## src/rtl/sim_ram_arb.sv

```systemverilog
// Round-robin bridge from NCH core request channels to one 64-bit RAMHelper-style port.
// Define SIM_RAM_ARB_ERR_EN to flag out-of-range or misaligned addresses instead of wrapping.
module sim_ram_arb #(
    parameter int          NCH  = 2,
    parameter int          AW   = 16,
    parameter logic [63:0] BASE = 64'h8000_0000,
    parameter int          LAT  = 1
) (
    input  logic              clk,
    input  logic              rst_n,
    input  logic [NCH-1:0]    ch_cen_i,
    input  logic [NCH-1:0]    ch_wen_i,
    input  logic [NCH*64-1:0] ch_addr_i,
    input  logic [NCH*64-1:0] ch_wdata_i,
    input  logic [NCH*8-1:0]  ch_wmask_i,
    output logic [NCH-1:0]    ch_ready_o,
    output logic [63:0]       ch_rdata_o,
    output logic              ch_err_o,
    output logic              busy_o,
    output logic              mem_en_o,
    output logic              mem_wen_o,
    output logic [AW-1:0]     mem_idx_o,
    output logic [63:0]       mem_wdata_o,
    output logic [63:0]       mem_wmask_o,
    input  logic [63:0]       mem_rdata_i
);
    localparam int GW = (NCH > 1) ? $clog2(NCH) : 1;

    typedef enum logic [1:0] {IDLE, ACCESS, WAIT, RESP} state_t;

    function automatic logic [63:0] expand_mask(input logic [7:0] m);
        logic [63:0] r;
        for (int b = 0; b < 8; b++) r[8*b +: 8] = {8{m[b]}};
        return r;
    endfunction

    state_t         state_q;
    logic [GW-1:0]  rr_q, gnt_q, gnt_d, rr_d;
    logic [2:0]     cnt_q;
    logic [63:0]    rdata_q;
    logic           err_q, ch_err_q, busy_q;
    logic [NCH-1:0] ready_q;
    logic           mem_en_q, mem_wen_q;
    logic [AW-1:0]  mem_idx_q;
    logic [63:0]    mem_wdata_q, mem_wmask_q;

    logic           any_d, sel_wen, sel_err;
    logic [63:0]    sel_addr, sel_wdata;
    logic [7:0]     sel_wmask;
    logic [AW-1:0]  sel_idx;

    // First requester at or after the round-robin pointer, wrapping modulo NCH.
    always_comb begin
        int j;
        j     = 0;
        any_d = 1'b0;
        gnt_d = '0;
        for (int i = 0; i < NCH; i++) begin
            j = int'(rr_q) + i;
            if (j >= NCH) j = j - NCH;
            if (!any_d && ch_cen_i[j]) begin
                any_d = 1'b1;
                gnt_d = GW'(j);
            end
        end
    end

    always_comb begin
        sel_wen   = 1'b0;
        sel_addr  = '0;
        sel_wdata = '0;
        sel_wmask = '0;
        for (int k = 0; k < NCH; k++) begin
            if (gnt_d == GW'(k)) begin
                sel_wen   = ch_wen_i[k];
                sel_addr  = ch_addr_i[64*k +: 64];
                sel_wdata = ch_wdata_i[64*k +: 64];
                sel_wmask = ch_wmask_i[8*k +: 8];
            end
        end
    end

    assign sel_idx = AW'((sel_addr - BASE) >> 3);
    assign rr_d    = (gnt_q == GW'(NCH - 1)) ? '0 : gnt_q + 1'b1;

`ifdef SIM_RAM_ARB_ERR_EN
    localparam logic [63:0] TOP = BASE + (64'd8 << AW);
    assign sel_err = (sel_addr < BASE) || (sel_addr >= TOP) || (sel_addr[2:0] != 3'b000);
`else
    assign sel_err = 1'b0;
`endif

    always_ff @(posedge clk or negedge rst_n) begin
        if (!rst_n) begin
            state_q     <= IDLE;
            rr_q        <= '0;
            gnt_q       <= '0;
            cnt_q       <= '0;
            rdata_q     <= '0;
            err_q       <= 1'b0;
            ch_err_q    <= 1'b0;
            busy_q      <= 1'b0;
            ready_q     <= '0;
            mem_en_q    <= 1'b0;
            mem_wen_q   <= 1'b0;
            mem_idx_q   <= '0;
            mem_wdata_q <= '0;
            mem_wmask_q <= '0;
        end else begin
            case (state_q)
                IDLE: begin
                    if (any_d) begin
                        gnt_q       <= gnt_d;
                        err_q       <= sel_err;
                        mem_en_q    <= ~sel_err;
                        mem_wen_q   <= sel_wen;
                        mem_idx_q   <= sel_idx;
                        mem_wdata_q <= sel_wdata;
                        mem_wmask_q <= sel_wen ? expand_mask(sel_wmask) : '0;
                        busy_q      <= 1'b1;
                        state_q     <= ACCESS;
                    end
                end
                ACCESS: begin
                    if (err_q)
                        rdata_q <= '0;
                    else if (!mem_wen_q)
                        rdata_q <= mem_rdata_i;
                    mem_en_q    <= 1'b0;
                    mem_wen_q   <= 1'b0;
                    mem_idx_q   <= '0;
                    mem_wdata_q <= '0;
                    mem_wmask_q <= '0;
                    cnt_q       <= 3'(LAT - 1);
                    if (LAT == 1) begin
                        ready_q  <= NCH'(1) << gnt_q;
                        ch_err_q <= err_q;
                        state_q  <= RESP;
                    end else begin
                        state_q  <= WAIT;
                    end
                end
                WAIT: begin
                    cnt_q <= cnt_q - 3'd1;
                    if (cnt_q == 3'd1) begin
                        ready_q  <= NCH'(1) << gnt_q;
                        ch_err_q <= err_q;
                        state_q  <= RESP;
                    end
                end
                RESP: begin
                    ready_q  <= '0;
                    ch_err_q <= 1'b0;
                    busy_q   <= 1'b0;
                    rr_q     <= rr_d;
                    state_q  <= IDLE;
                end
                default: state_q <= IDLE;
            endcase
        end
    end

    assign ch_ready_o  = ready_q;
    assign ch_rdata_o  = rdata_q;
    assign ch_err_o    = ch_err_q;
    assign busy_o      = busy_q;
    assign mem_en_o    = mem_en_q;
    assign mem_wen_o   = mem_wen_q;
    assign mem_idx_o   = mem_idx_q;
    assign mem_wdata_o = mem_wdata_q;
    assign mem_wmask_o = mem_wmask_q;
endmodule

```

## config.mk

```make
export PLATFORM = asap7
export DESIGN_NAME = sim_ram_arb
export DESIGN_NICKNAME = d
export VERILOG_FILES = /design/src/rtl/sim_ram_arb.sv
export SDC_FILE = /design/constraint.sdc
export NUM_CORES = 1
export LEC_CHECK = 0
export BUFFER_PORTS_ARGS = -buffer_cell BUFx2_ASAP7_75t_R
export CAP_MARGIN = 20
export CORE_AREA = 1 1 18.1 18.3
export CORNER = BC
export CTS_CLUSTER_DIAMETER = 8
export DETAILED_ROUTE_END_ITERATION = 10
export DIE_AREA = 0 0 19.1 19.3
export PLACE_DENSITY = 0.81
export SLEW_MARGIN = 25
export SYNTH_ARGS = -nofsm -noshare
export SYNTH_HDL_FRONTEND = slang
export SYNTH_SLANG_ARGS = --single-unit
```

## constraint.sdc

```tcl
# times in ps, capacitances in fF
create_clock -name clk -period 160 [get_ports clk]
set_input_delay 8 -clock clk [delete_from_list [all_inputs] [get_ports clk]]
set_output_delay 8 -clock clk [all_outputs]
set_load 0.5 [all_outputs]
```

# ---- Word-level counts from Yosys, hierarchy flattened
# Cells that the tools add are included.
dict set report word_totals {
  reg_bits 221
  input_bits 342
  output_inout_bits 214
}
dict set report op_classes {
  add_sub_neg 6
  order_cmp 4
  n_eq_ne 6
  shift 1
  mux 38
  bitwise 1
  n_reduce_logical 14
}
# op n
set op_table {}
lappend op_table {{$mux 64} 5}
lappend op_table {{$pmux 64 s2} 2}
lappend op_table {{$lt 32x3->1 const B} 2}
lappend op_table {{$mux 32} 2}
lappend op_table {{$pmux 16 s2} 1}
lappend op_table {{$mux 19} 1}
lappend op_table {{$sub 19x1->19 const B} 1}
lappend op_table {{$mux 16} 1}
lappend op_table {{$mux 1} 15}
lappend op_table {{$reduce_and 2->1} 6}
lappend op_table {{$mux 8} 1}
lappend op_table {{$pmux 1 s2} 4}
lappend op_table {{$pmux 2 s4} 1}
lappend op_table {{$mux 2} 3}
lappend op_table {{$pmux 2 s3} 1}
lappend op_table {{$pmux 3 s2} 1}
lappend op_table {{$reduce_bool 2->1} 3}
lappend op_table {{$eq 2x2->1 const B} 2}
lappend op_table {{$ne 2x2->1 const B} 2}
lappend op_table {{$eq 3x1->1 const B} 1}
lappend op_table {{$reduce_bool 3->1} 1}
lappend op_table {{$sub 1x2->3 const B} 1}
lappend op_table {{$sub 2x2->3 const B} 1}
lappend op_table {{$sub 3x1->3 const B} 1}
lappend op_table {{other kinds (11)} 11}

# ---- Depth between registers and ports, before layout
# Gate-level depths: netlist (run 1).
dict set report depth {
  ltp_word 13
  ltp_mapped 6
}

# ---- Least setup slack after synthesis (run 1)
# OpenSTA, ideal clock, no wires.
dict set report synth_timing {
  kind {register -> register}
  start {register state_q[0]}
  end {register mem_idx_q[0] (netlist: mem_idx_o[0])}
  setup_time_ps 5.9
  t_arrival_ps 161.3
  setup_slack_ps -7.3
  path_stages_with_launch 6
  cell_sequence {DFFASRHQNx1 OA211x2 OA21x2 BUFx12f BUFx6f AO222x2}
}
dict set report synth_between {
  elab_chain_len 3
  elab_cells_between_ends 6
  classes_between {eq/ne (2); mux (1); reduce/logical (3)}
}
# item line
set synth_rtl {}
lappend synth_rtl {{start, declared} 37} ;# state_t state_q;
lappend synth_rtl {{start signal, assigned} 95} ;# state_q <= IDLE;
lappend synth_rtl {{start signal, assigned} 121} ;# state_q <= ACCESS;
lappend synth_rtl {{start signal, assigned} 138} ;# state_q <= RESP;
lappend synth_rtl {{$eq 2x1->1 / $logic_not 2->1 (equally long branches)} 110} ;# case (state_q)
lappend synth_rtl {{$reduce_bool 2->1 (no line) / $ne 2x2->1 (equally long branches)} -}
lappend synth_rtl {{$reduce_and 2->1 (no line)} -}
lappend synth_rtl {{end signal, assigned} 117} ;# mem_idx_q <= sel_idx;
lappend synth_rtl {{end, declared} 44} ;# logic [AW-1:0] mem_idx_q;
# Several ways; a longest one is shown, not always the timed one.
# A chain may end at the register's enable or synchronous reset.

# ---- Worst setup path after layout (run 1)
dict set report layout_timing {
  start {register state_q[1]}
  end {register rdata_q[31] (netlist: ch_rdata_o[31])}
}
dict set report layout_between {
  elab_chain_len 2
}
# item line
set layout_rtl {}
lappend layout_rtl {{$eq 2x1->1} 110}
lappend layout_rtl {{$reduce_and 2->1 (no line)} -}
lappend layout_rtl {{end signal, assigned} 128} ;# rdata_q <= mem_rdata_i;
lappend layout_rtl {{end, declared} 40} ;# logic [63:0] rdata_q;
# Every way passes these cells.

==> flow_metrics.env, run 1 <==
export IMPL_async_reset_ff_share_pct=100
export IMPL_crit_slowest_cell="DFFASRHQNx1_ASAP7_75t_R"
export IMPL_clock_sinks=164
export IMPL_post_route_cells_drive_above_1_share_pct=67.5
export IMPL_crit_path_max_incr_delay_ps=47
export IMPL_synth_largest_area_cell="DFFASRHQNx1_ASAP7_75t_R"
export IMPL_top_level_ports=556
export IMPL_gp_congestion=0.634
export IMPL_worst_clk_skew_ps=4.68
export IMPL_globalRouteOverflowTotal=0
export IMPL_post_synth_main_area_contributors="DFFASRHQNx1_ASAP7_75t_R 57%, AO222x2_ASAP7_75t_R 13%, INVx1_ASAP7_75t_R 6.6%"
export IMPL_critPathMaxFanout=17
export IMPL_cts_tree="done"
export IMPL_detail_route_iter0_violations=313
export IMPL_switching_share_pct=35.5
export IMPL_rsz0062_at_grt="yes"
export IMPL_placed_cells_incl_taps=1379
export IMPL_vias=13600
export IMPL_p_comb_share_pct=53.8
export IMPL_grt_pass1_vias=10800
export IMPL_total_routing_usage_gr_pct=12.5
export IMPL_fin_util_pct=71.2
export IMPL_power_density_nw_per_um2=44100
export IMPL_final_min_clock_period_ps=181
export IMPL_detail_route_drc_violations=0
export IMPL_maxCapViolCount=0
export IMPL_setup_violations=149
export IMPL_io_buffer_count=458
export IMPL_syn_inst=694
export IMPL_final_common_cell="BUFx2_ASAP7_75t_R"
export IMPL_vdd_drop_max_mv=16.7
export IMPL_die_w_um=19.1
export IMPL_die_height_um=19.3
export IMPL_post_synth_cell_area_avg_um2=0.156
export IMPL_cellLeakagePower_nw=104
export IMPL_layout_cells_most_common_list="1,090 x BUFx2_ASAP7_75t_R, 164 x DFFASRHQNx1_ASAP7_75t_R, 164 x TIEHIx1_ASAP7_75t_R"
export IMPL_max_slew_margin_pct=74.2
export IMPL_seq_area_frac_synth_pct=57.3
export IMPL_timing_critical_path_from_type="flip-flop"
export IMPL_switch_pwr_mw=3.24
export IMPL_dpl_cell_area_um2=149
export IMPL_synth_ff_type="DFFASRHQNx1_ASAP7_75t_R"
export IMPL_setup_total_negative_slack_ps=-1626
export IMPL_place_detailed_hpwl_um=2580
export IMPL_totalPowerFinal_mw=9.12
export IMPL_drt_vias_per_instance=6.58
export IMPL_clk_latency_ps=64
export IMPL_first_drt_pass_iteration_count=5
export IMPL_net_count_reported_at_finish=2278
export IMPL_final_cell_area_um2=207
export IMPL_synth_lib_cells_used_distinct=26
export IMPL_power_frac_clock_pct=15.3
export IMPL_syn_to_final_growth_pct=90.3
export IMPL_start_util_pct=37.4
export IMPL_worst_endpoint_arrival_ps=229
export IMPL_detailedPlace_worstSlack_ps=-13.3
export IMPL_clock_tree_buffer_depth=2
export IMPL_avgRoutedWirePerCell_um=2.46
export IMPL_report_final_slew_viol_count=0
export IMPL_cts_inserted_buffers=17
export IMPL_final_hold_viol_count=89
export IMPL_violated_checks="negative hold slack, negative setup slack"
export IMPL_seqPwrFrac_pct=30.9
export IMPL_max_freq_ghz=5.53
export IMPL_wire_length_of_the_first_global_routing_pass_um=5770
export IMPL_min_delay_path_class="input pin to flip-flop"
export IMPL_run_status="finished with violations"
export IMPL_top_cell_type_s_share_of_synthesized_area_pct=57.3
export IMPL_setup_ws_ps=-20.9
export IMPL_routed_wirelength_um=5090
export IMPL_die_area_um2=369
export IMPL_final_min_period_over_clock_period_pct=113
export IMPL_placementRows=63
export IMPL_antenna_diodes=0
export IMPL_timing_setup_critical_path_class="flip-flop to flip-flop"
export IMPL_synth_cell_area_um2=109
export IMPL_cp_cell_sequence="BUFx4f > AND3x4 > BUFx6f > BUFx12f > NOR2x1 > AO21x1"
export IMPL_synth_yosys_warnings=1
export IMPL_final_cell_count_no_fill=2072
export IMPL_cp_required_ps=208
export IMPL_grt_max_degree=26
export IMPL_final_antenna_net_count=0
export IMPL_design_core_area_um2=290
export IMPL_postSynthRegisterBits=164
export IMPL_fin_worst_hold_slack_ps=-16.2
export IMPL_internal_power_mw=5.88
export IMPL_cts_root_buffer_cell="BUFx4_ASAP7_75t_R"
export IMPL_crit_path_end_kind="flip-flop"
export IMPL_tightestPinTransition_ps=82.7
export IMPL_htree_levels=4
export IMPL_cts_reportedPaths_clkPinSlew_ps=14
==> power by group through the flow <==
| stage | combinational, mW | clock (mW) | sequential (mW) |
|---|---|---|---|
| final | 4.91 | 1.40 | 2.82 |
| after global routing | 5.03 | 1.44 | 2.83 |
| after global placement | 3.78 | 0 | 2.75 |
| after detailed placement | 3.83 | 0 | 2.76 |
| after CTS | 4.22 | 1.39 | 2.74 |
| after floorplan | 2.64 | 0 | 2.73 |
==> critical path: cells and delay by family, from the launching register on <==
family | cells | cell delay [ps]
simple gates | 2 | 38
compound gates | 1 | 16
buf+inv | 3 | 55
flops | 1 | 47
==> synth_stat cells (3+ instances only) <==
cell	count
DFFASRHQNx1_ASAP7_75t_R	164
BUFx6f_ASAP7_75t_R	8
BUFx2_ASAP7_75t_R	82
AO32x1_ASAP7_75t_R	9
AND2x2_ASAP7_75t_R	3
INVx1_ASAP7_75t_R	164
AO222x2_ASAP7_75t_R	80
AO21x1_ASAP7_75t_R	81
AND3x1_ASAP7_75t_R	3
NAND2x1_ASAP7_75t_R	4
BUFx4f_ASAP7_75t_R	5
NOR2x1_ASAP7_75t_R	66
OA21x2_ASAP7_75t_R	4
BUFx3_ASAP7_75t_R	6
==> logic make-up after synthesis <==
group / after synthesis / share of synthesized area, %
compound gates: 177 / 21.1
other cells: 2 / 0.0806
xor+xnor: 2 / 0.295
buf+inv: 266 / 14.4
flops: 164 / 57.3
simple gates: 83 / 6.81
==> per-layer routing <==
layer	part of all wire, %	wire [um]	global-route usage [%]
M5	6.6	338	5.84
M6	0.020	1	0
M4	16	837	6.47
M2	26	1350	25.1
M3	50	2570	24.6
M7	0	0	0
==> layout make-up <==
class / instances / area, um2
clock inverter: 7 / 0.569
tie: 165 / 7.22
tap: 126 / 3.67
inverter: 164 / 7.32
fill: 920 / 83.6
multi-input combinational: 265 / 32.3
clock buffer: 22 / 4.36
sequential: 164 / 62.2
timing repair buffer: 1159 / 89.0
==> state kept, by name (all words and copies together) (netlist names) <==
register / count
mem_wdata_o: 64
mem_idx_o: 16
gnt_q: 1
busy_o: 1
ch_ready_o: 2
mem_wmask_o: 8
cnt_q: 3
state_q: 2
ch_rdata_o: 64
mem_wen_o: 1
rr_q: 1
mem_en_o: 1
==> final timing paths <==
path,from,to,slack [ps],cells past startpoint
setup reg to reg,state_q[1],ch_rdata_o[31],-21,6
hold / removal,ch_wmask_i[1],mem_wmask_o[15],-16,4
setup / recovery,state_q[1],ch_rdata_o[31],-21,6
hold reg to reg,busy_o,busy_o,49,2
max in group asynchronous,rst_n,mem_idx_o[11],78,6
min in group asynchronous,rst_n,mem_en_o,3,5
==> timing repair <==
item / 4_1_cts / 5_1_grt
setup buffers: 7 / 8
cloned: 7 / 11
hold buffers: 285 / 347
pin swaps: 25 / 28
resized for setup: 30 / 48
setup endpoints to repair: 156 / 204
hold endpoints to repair: 321 / 156
No activity file was read; power rests on OpenSTA's default activity.
==> run 2, diff against run 1 <==
--- a/config.mk
+++ b/config.mk
@@ -13,5 +13,5 @@
 export DETAILED_ROUTE_END_ITERATION = 10
 export DIE_AREA = 0 0 19.1 19.3
-export PLACE_DENSITY = 0.81
+export PLACE_DENSITY = 0.78
 export SLEW_MARGIN = 25
 export SYNTH_ARGS = -nofsm -noshare
==> constraint.sdc (replaced) <==
# times in ps, capacitances in fF
create_clock -name clk -period 200 [get_ports clk]
set_input_delay 20 -clock clk [delete_from_list [all_inputs] [get_ports clk]]
set_output_delay 20 -clock clk [all_outputs]
set_load 0.5 [all_outputs]
==> flow_metrics.env, run 2 (synthesis gave the netlist of run 1 again) <==
export IMPL_total_routing_usage_gr_pct=11.9
export IMPL_maxCapViolCount=0
export IMPL_cts_root_buffer_cell="BUFx4_ASAP7_75t_R"
export IMPL_detail_route_iter0_violations=533
export IMPL_detail_route_drc_violations=0
export IMPL_fin_worst_hold_slack_ps=-2.69
export IMPL_gp_congestion=0.606
export IMPL_max_freq_ghz=4.84
export IMPL_top_level_ports=556
export IMPL_routed_wirelength_um=4470
export IMPL_place_detailed_hpwl_um=2510
export IMPL_crit_path_max_incr_delay_ps=46
export IMPL_cts_inserted_buffers=17
export IMPL_die_area_um2=369
export IMPL_setup_ws_ps=-6.81
export IMPL_min_delay_path_class="input pin to flip-flop"
export IMPL_worst_endpoint_arrival_ps=263
export IMPL_cts_reportedPaths_clkPinSlew_ps=15
export IMPL_worst_clk_skew_ps=4.59
export IMPL_placementRows=63
export IMPL_layout_cells_most_common_list="1,077 x BUFx2_ASAP7_75t_R, 164 x INVx1_ASAP7_75t_R, 164 x DFFASRHQNx1_ASAP7_75t_R, 164 x TIEHIx1_ASAP7_75t_R"
export IMPL_syn_to_final_growth_pct=81.7
export IMPL_run_status="finished with violations"
export IMPL_vdd_drop_max_mv=13.3
export IMPL_min_delay_worst_endpoint="mem_wdata_o[8]"
export IMPL_r2r_slack_ps=-7
export IMPL_report_final_slew_viol_count=0
export IMPL_grt_max_degree=66
export IMPL_timing_critical_path_from_type="flip-flop"
export IMPL_first_drt_pass_iteration_count=6
export IMPL_critical_path_startpoint="state_q[0]"
export IMPL_totalPowerFinal_mw=7.17
export IMPL_r2r_end="mem_wdata_o[47]"
export IMPL_cp_required_ps=256
export IMPL_max_slew_margin_pct=64.5
export IMPL_globalRouteOverflowTotal=0
export IMPL_final_min_clock_period_ps=207
export IMPL_drt_vias_per_instance=6.37
export IMPL_wire_length_of_the_first_global_routing_pass_um=5550
export IMPL_start_util_pct=37.4
export IMPL_final_hold_viol_count=18
export IMPL_htree_levels=4
export IMPL_power_density_nw_per_um2=36300
export IMPL_clock_sinks=164
export IMPL_min_from="ch_wdata_i[8]"
export IMPL_antenna_diodes=0
export IMPL_critPathMaxFanout=65
export IMPL_final_min_period_over_clock_period_pct=103
export IMPL_die_w_um=19.1
export IMPL_grt_pass1_vias=10500
export IMPL_cellLeakagePower_nw=94.8
export IMPL_post_route_cells_drive_above_1_share_pct=65.1
export IMPL_net_count_reported_at_finish=2217
export IMPL_timing_setup_critical_path_class="flip-flop to flip-flop"
export IMPL_tightestPinTransition_ps=113
export IMPL_cts_tree="done"
export IMPL_die_height_um=19.3
export IMPL_worstReg2RegStart="state_q[0]"
export IMPL_worst_r2r_path_depth=4
export IMPL_violated_checks="negative hold slack, negative setup slack"
export IMPL_final_common_cell="BUFx2_ASAP7_75t_R"
export IMPL_clk_latency_ps=64
export IMPL_final_antenna_net_count=0
export IMPL_vias=12800
export IMPL_design_core_area_um2=290
export IMPL_clock_tree_buffer_depth=2
export IMPL_hold_depth=4
export IMPL_rsz0062_at_grt="yes"
export IMPL_setup_violations=28
export IMPL_crit_path_end_kind="flip-flop"
export IMPL_setup_total_negative_slack_ps=-99.5
export IMPL_crit_slowest_cell="DFFASRHQNx1_ASAP7_75t_R"
export IMPL_cp_cell_sequence="OA211x2 > OA21x2 > BUFx6f > AO222x2"
export IMPL_avgRoutedWirePerCell_um=2.22
export IMPL_io_buffer_count=458
==> run 2: per-stage QoR <==
stage                     std cells  cell area, um2  setup WS [ps]  util, %
after detailed placement       1364             147           17.2     50.8
after CTS                      1675             173           8.87     59.5
after floorplan                 857             116           32.7        -
after global routing           2012             197          -8.42     68.0
final                          2012             197          -6.81     68.0
after global placement         1364             147           16.8     50.8
==> run 2: routing by layer <==
metal	track usage, %	wire, um
M7	0.0777	3
M6	0.0509	1
M5	4.07	232
M4	7.41	859
M3	22.9	2160
M2	24.5	1220
==> run 2: cell type report <==
| cell class | count | area (um2) |
|---|---|---|
| inverter | 164 | 7.17 |
| fill | 1030 | 93.0 |
| multi-input combinational | 262 | 30.8 |
| sequential | 164 | 62.2 |
| clock buffer | 23 | 4.17 |
| clock inverter | 7 | 0.598 |
| tap | 126 | 3.67 |
| timing repair buffer | 1101 | 81.5 |
| tie | 165 | 7.22 |
==> run 2: worst max path at each step <==
stage | endpoint | slack (ps)
global route | mem_wdata_o[52] | -8
floorplan | mem_idx_o[0] | 33
global placement | mem_wdata_o[50] | 17
detailed placement | mem_wdata_o[49] | 17
CTS | mem_wmask_o[31] | 9
finish | mem_wdata_o[47] | -7
==> run 2: worst max-delay path, delay by kind of cell, from the launching register on <==
kind	cells	cell delay [ps]
buf+inv	1	21
flops	1	46
compound gates	3	100
==> run 2: report_power, final <==
| group | total (mW) | switching (mW) | leakage (nW) | internal (mW) |
|---|---|---|---|---|
| Sequential | 2.21 | 0.302 | 18.2 | 1.91 |
| Combinational | 3.88 | 1.67 | 72.2 | 2.21 |
| Clock | 1.08 | 0.488 | 4.31 | 0.590 |
| Total | 7.17 | 2.46 | 94.8 | 4.71 |
==> run 2: repair_timing <==
action                     4_1_cts  5_1_grt
setup endpoints to repair        0       64
setup buffers                    0        1
hold buffers                   281      336
hold endpoints to repair       183       92
resized for setup                0        0
==> run 3, diff against run 2 <==
- ABC_AREA: unset -> 1
- CORE_AREA: 1 1 18.1 18.3 -> 1 1 18 18.2
- DIE_AREA: 0 0 19.1 19.3 -> 0 0 19 19.2
- PLACE_DENSITY: 0.78 -> 0.85
==> flow_metrics.env, run 3 <==
export IMPL_crit_slowest_cell="DFFASRHQNx1_ASAP7_75t_R"
export IMPL_postSynthRegisterBits=164
export IMPL_globalRouteOverflowTotal=0
export IMPL_critical_path_startpoint="state_q[1]"
export IMPL_worstReg2RegStart="state_q[1]"
export IMPL_vias=15000
export IMPL_avgRoutedWirePerCell_um=2.43
export IMPL_power_density_nw_per_um2=32600
export IMPL_post_route_cells_drive_above_1_share_pct=55.9
export IMPL_grt_max_degree=67
export IMPL_cts_tree="done"
export IMPL_htree_levels=4
export IMPL_total_routing_usage_gr_pct=13.8
export IMPL_final_hold_viol_count=0
export IMPL_synth_commonest_cells="171 x INVx1_ASAP7_75t_R, 164 x DFFASRHQNx1_ASAP7_75t_R, 110 x BUFx2_ASAP7_75t_R"
export IMPL_yosys_cell_count_top_type="INVx1_ASAP7_75t_R"
export IMPL_fin_util_pct=75.6
export IMPL_top_cell_type_s_share_of_synthesized_area_pct=49.6
export IMPL_clock_tree_buffer_depth=2
export IMPL_drt_m2_wl_um=1400
export IMPL_detailroute_wirelength_m3_um=2730
export IMPL_cp_num_buf_inv=2
export IMPL_place_detailed_hpwl_um=2820
export IMPL_synth_yosys_warnings=1
export IMPL_max_slew_margin_pct=62.3
export IMPL_io_buffer_count=458
export IMPL_final_min_period_over_clock_period_pct=104
export IMPL_synth_cell_area_um2=125
export IMPL_synth_largest_area_cell="DFFASRHQNx1_ASAP7_75t_R"
export IMPL_crit_path_max_incr_delay_ps=53
export IMPL_max_freq_ghz=4.82
export IMPL_syn_inst=896
export IMPL_die_area_um2=365
export IMPL_run_status="finished with violations"
export IMPL_first_drt_pass_iteration_count=4
export IMPL_worst_endpoint_arrival_ps=254
export IMPL_clk_latency_ps=63
export IMPL_globalRoute_busiestLayer="M2"
export IMPL_top_level_ports=556
export IMPL_cts_root_buffer_cell="BUFx4_ASAP7_75t_R"
export IMPL_antenna_diodes=0
export IMPL_min_from="ch_wmask_i[0]"
export IMPL_final_antenna_net_count=0
export IMPL_violated_checks="negative setup slack"
export IMPL_layout_cells_most_common_list="1,107 x BUFx2_ASAP7_75t_R, 171 x INVx1_ASAP7_75t_R, 164 x DFFASRHQNx1_ASAP7_75t_R, 164 x TIEHIx1_ASAP7_75t_R, 92 x OAI21x1_ASAP7_75t_R"
export IMPL_timing_critical_path_from_type="flip-flop"
export IMPL_fin_worst_hold_slack_ps=2.92
export IMPL_report_final_slew_viol_count=0
export IMPL_placementRows=63
export IMPL_detailedPlace_worstSlack_ps=15.1
export IMPL_drt_vias_per_instance=6.67
export IMPL_critPathMaxFanout=66
export IMPL_routed_wirelength_um=5460
export IMPL_die_w_um=19
export IMPL_design_core_area_um2=288
export IMPL_post_synth_cell_area_avg_um2=0.140
export IMPL_wire_length_of_the_first_global_routing_pass_um=6340
export IMPL_synth_ff_type="DFFASRHQNx1_ASAP7_75t_R"
export IMPL_crit_path_end_kind="flip-flop"
export IMPL_async_reset_ff_share_pct=100
export IMPL_syn_to_final_growth_pct=74.1
export IMPL_groute_layer_m3_usage_pct=28.0
export IMPL_worst_clk_skew_ps=3.86
export IMPL_totalPowerFinal_mw=7.10
export IMPL_cts_inserted_buffers=17
export IMPL_gp_congestion=0.612
export IMPL_detail_route_drc_violations=0
export IMPL_timing_setup_critical_path_class="flip-flop to flip-flop"
export IMPL_cts_reportedPaths_clkPinSlew_ps=14
export IMPL_clock_sinks=164
export IMPL_maxCapViolCount=0
export IMPL_die_height_um=19.2
export IMPL_setup_ws_ps=-7.37
export IMPL_seq_area_frac_synth_pct=49.6
export IMPL_setup_violations=27
export IMPL_tightestPinTransition_ps=121
export IMPL_cp_cell_sequence="INVx1 > NOR2x1 > BUFx24 > AND3x1 > AO21x1"
export IMPL_cellLeakagePower_nw=108
export IMPL_global_route_usage_m4_pct=6.37
export IMPL_min_delay_path_class="input pin to flip-flop"
export IMPL_vdd_drop_max_mv=12.2
export IMPL_timing_critical_path_max_delay_family="flip-flops"
export IMPL_cp_required_ps=247
export IMPL_start_util_pct=43.4
export IMPL_final_min_clock_period_ps=207
export IMPL_detail_route_iter0_violations=299
export IMPL_grt_pass1_vias=12100
export IMPL_fillerInstances=989
export IMPL_m4WireLength_um=933
export IMPL_net_count_reported_at_finish=2453
export IMPL_synth_lib_cells_used_distinct=22
export IMPL_final_common_cell="BUFx2_ASAP7_75t_R"
export IMPL_grt_util_m2_pct=28.1
export IMPL_post_synth_main_area_contributors="DFFASRHQNx1_ASAP7_75t_R 50%, OAI22x1_ASAP7_75t_R 9.3%, OAI21x1_ASAP7_75t_R 8.6%"
## run 3: through the flow
stage,instance area (um2),instances,setup TNS (ps)
floorplan,132,1059,0
global placement,166,1569,0
detailed placement,166,1569,0
CTS,194,1920,0
global route,218,2248,-134
finish,218,2248,-79.1
## run 3: where the power goes
part,switching [mW],internal [mW]
registers,0.309,1.81
logic,2.02,1.88
clock network,0.491,0.599
## run 3: worst min-delay path, delay by kind of cell
family / cells / cell delay (ps)
AO/OA/AOI/OAI: 3 / 17
buffers and inverters: 4 / 42
## run 3: layout make-up
| type | instances | area [um2] | area share (%) |
|---|---|---|---|
| clock buffers | 23 | 4.23 | 1.94 |
| clock inverters | 7 | 0.583 | 0.267 |
| inverters | 173 | 7.61 | 3.49 |
| multi-input cells | 443 | 47.0 | 21.5 |
| flip-flops and latches | 164 | 62.2 | 28.5 |
| well taps | 126 | 3.67 | 1.68 |
| tie cells | 165 | 7.22 | 3.31 |
| repair buffers | 1147 | 85.6 | 39.3 |
## run 3: cell families after synthesis
logic type | after synthesis | synth area share [%]
AOI/OAI and AO/OA | 262 | 24.6
buffers and inverters | 287 | 12.8
DFF | 164 | 49.6
other | 2 | 0.0698
and+or+nand+nor | 181 | 12.9
## run 3: final timing paths
| kind | endpoint | cells past startpoint | slack, ps |
|---|---|---|---|
| min | mem_wmask_o[7] | 7 | 3 |
| max reg2reg | ch_rdata_o[39] | 5 | -7 |
| min reg2reg | mem_wdata_o[57] | 1 | 39 |
| min in group asynchronous | ch_rdata_o[4] | 4 | 6 |
| max in group asynchronous | mem_wmask_o[23] | 4 | 142 |
| max | ch_rdata_o[39] | 5 | -7 |
## run 3: what timing repair did
action / 4_1_cts / 5_1_grt
hold buffers: 321 / 326
endpoints found under the hold margin: 188 / 130
gates resized for setup: 0 / 3
endpoints found under the setup margin: 0 / 35
setup buffers: 0 / 2
## run 3: layer usage
metal  vias to the layer above  share of wire, %
M3                        2021                50
M7                           -             0.073
M5                           8               7.2
M4                         382                17
M1                        5083                 -
M6                           2             0.037
M2                        7504                26
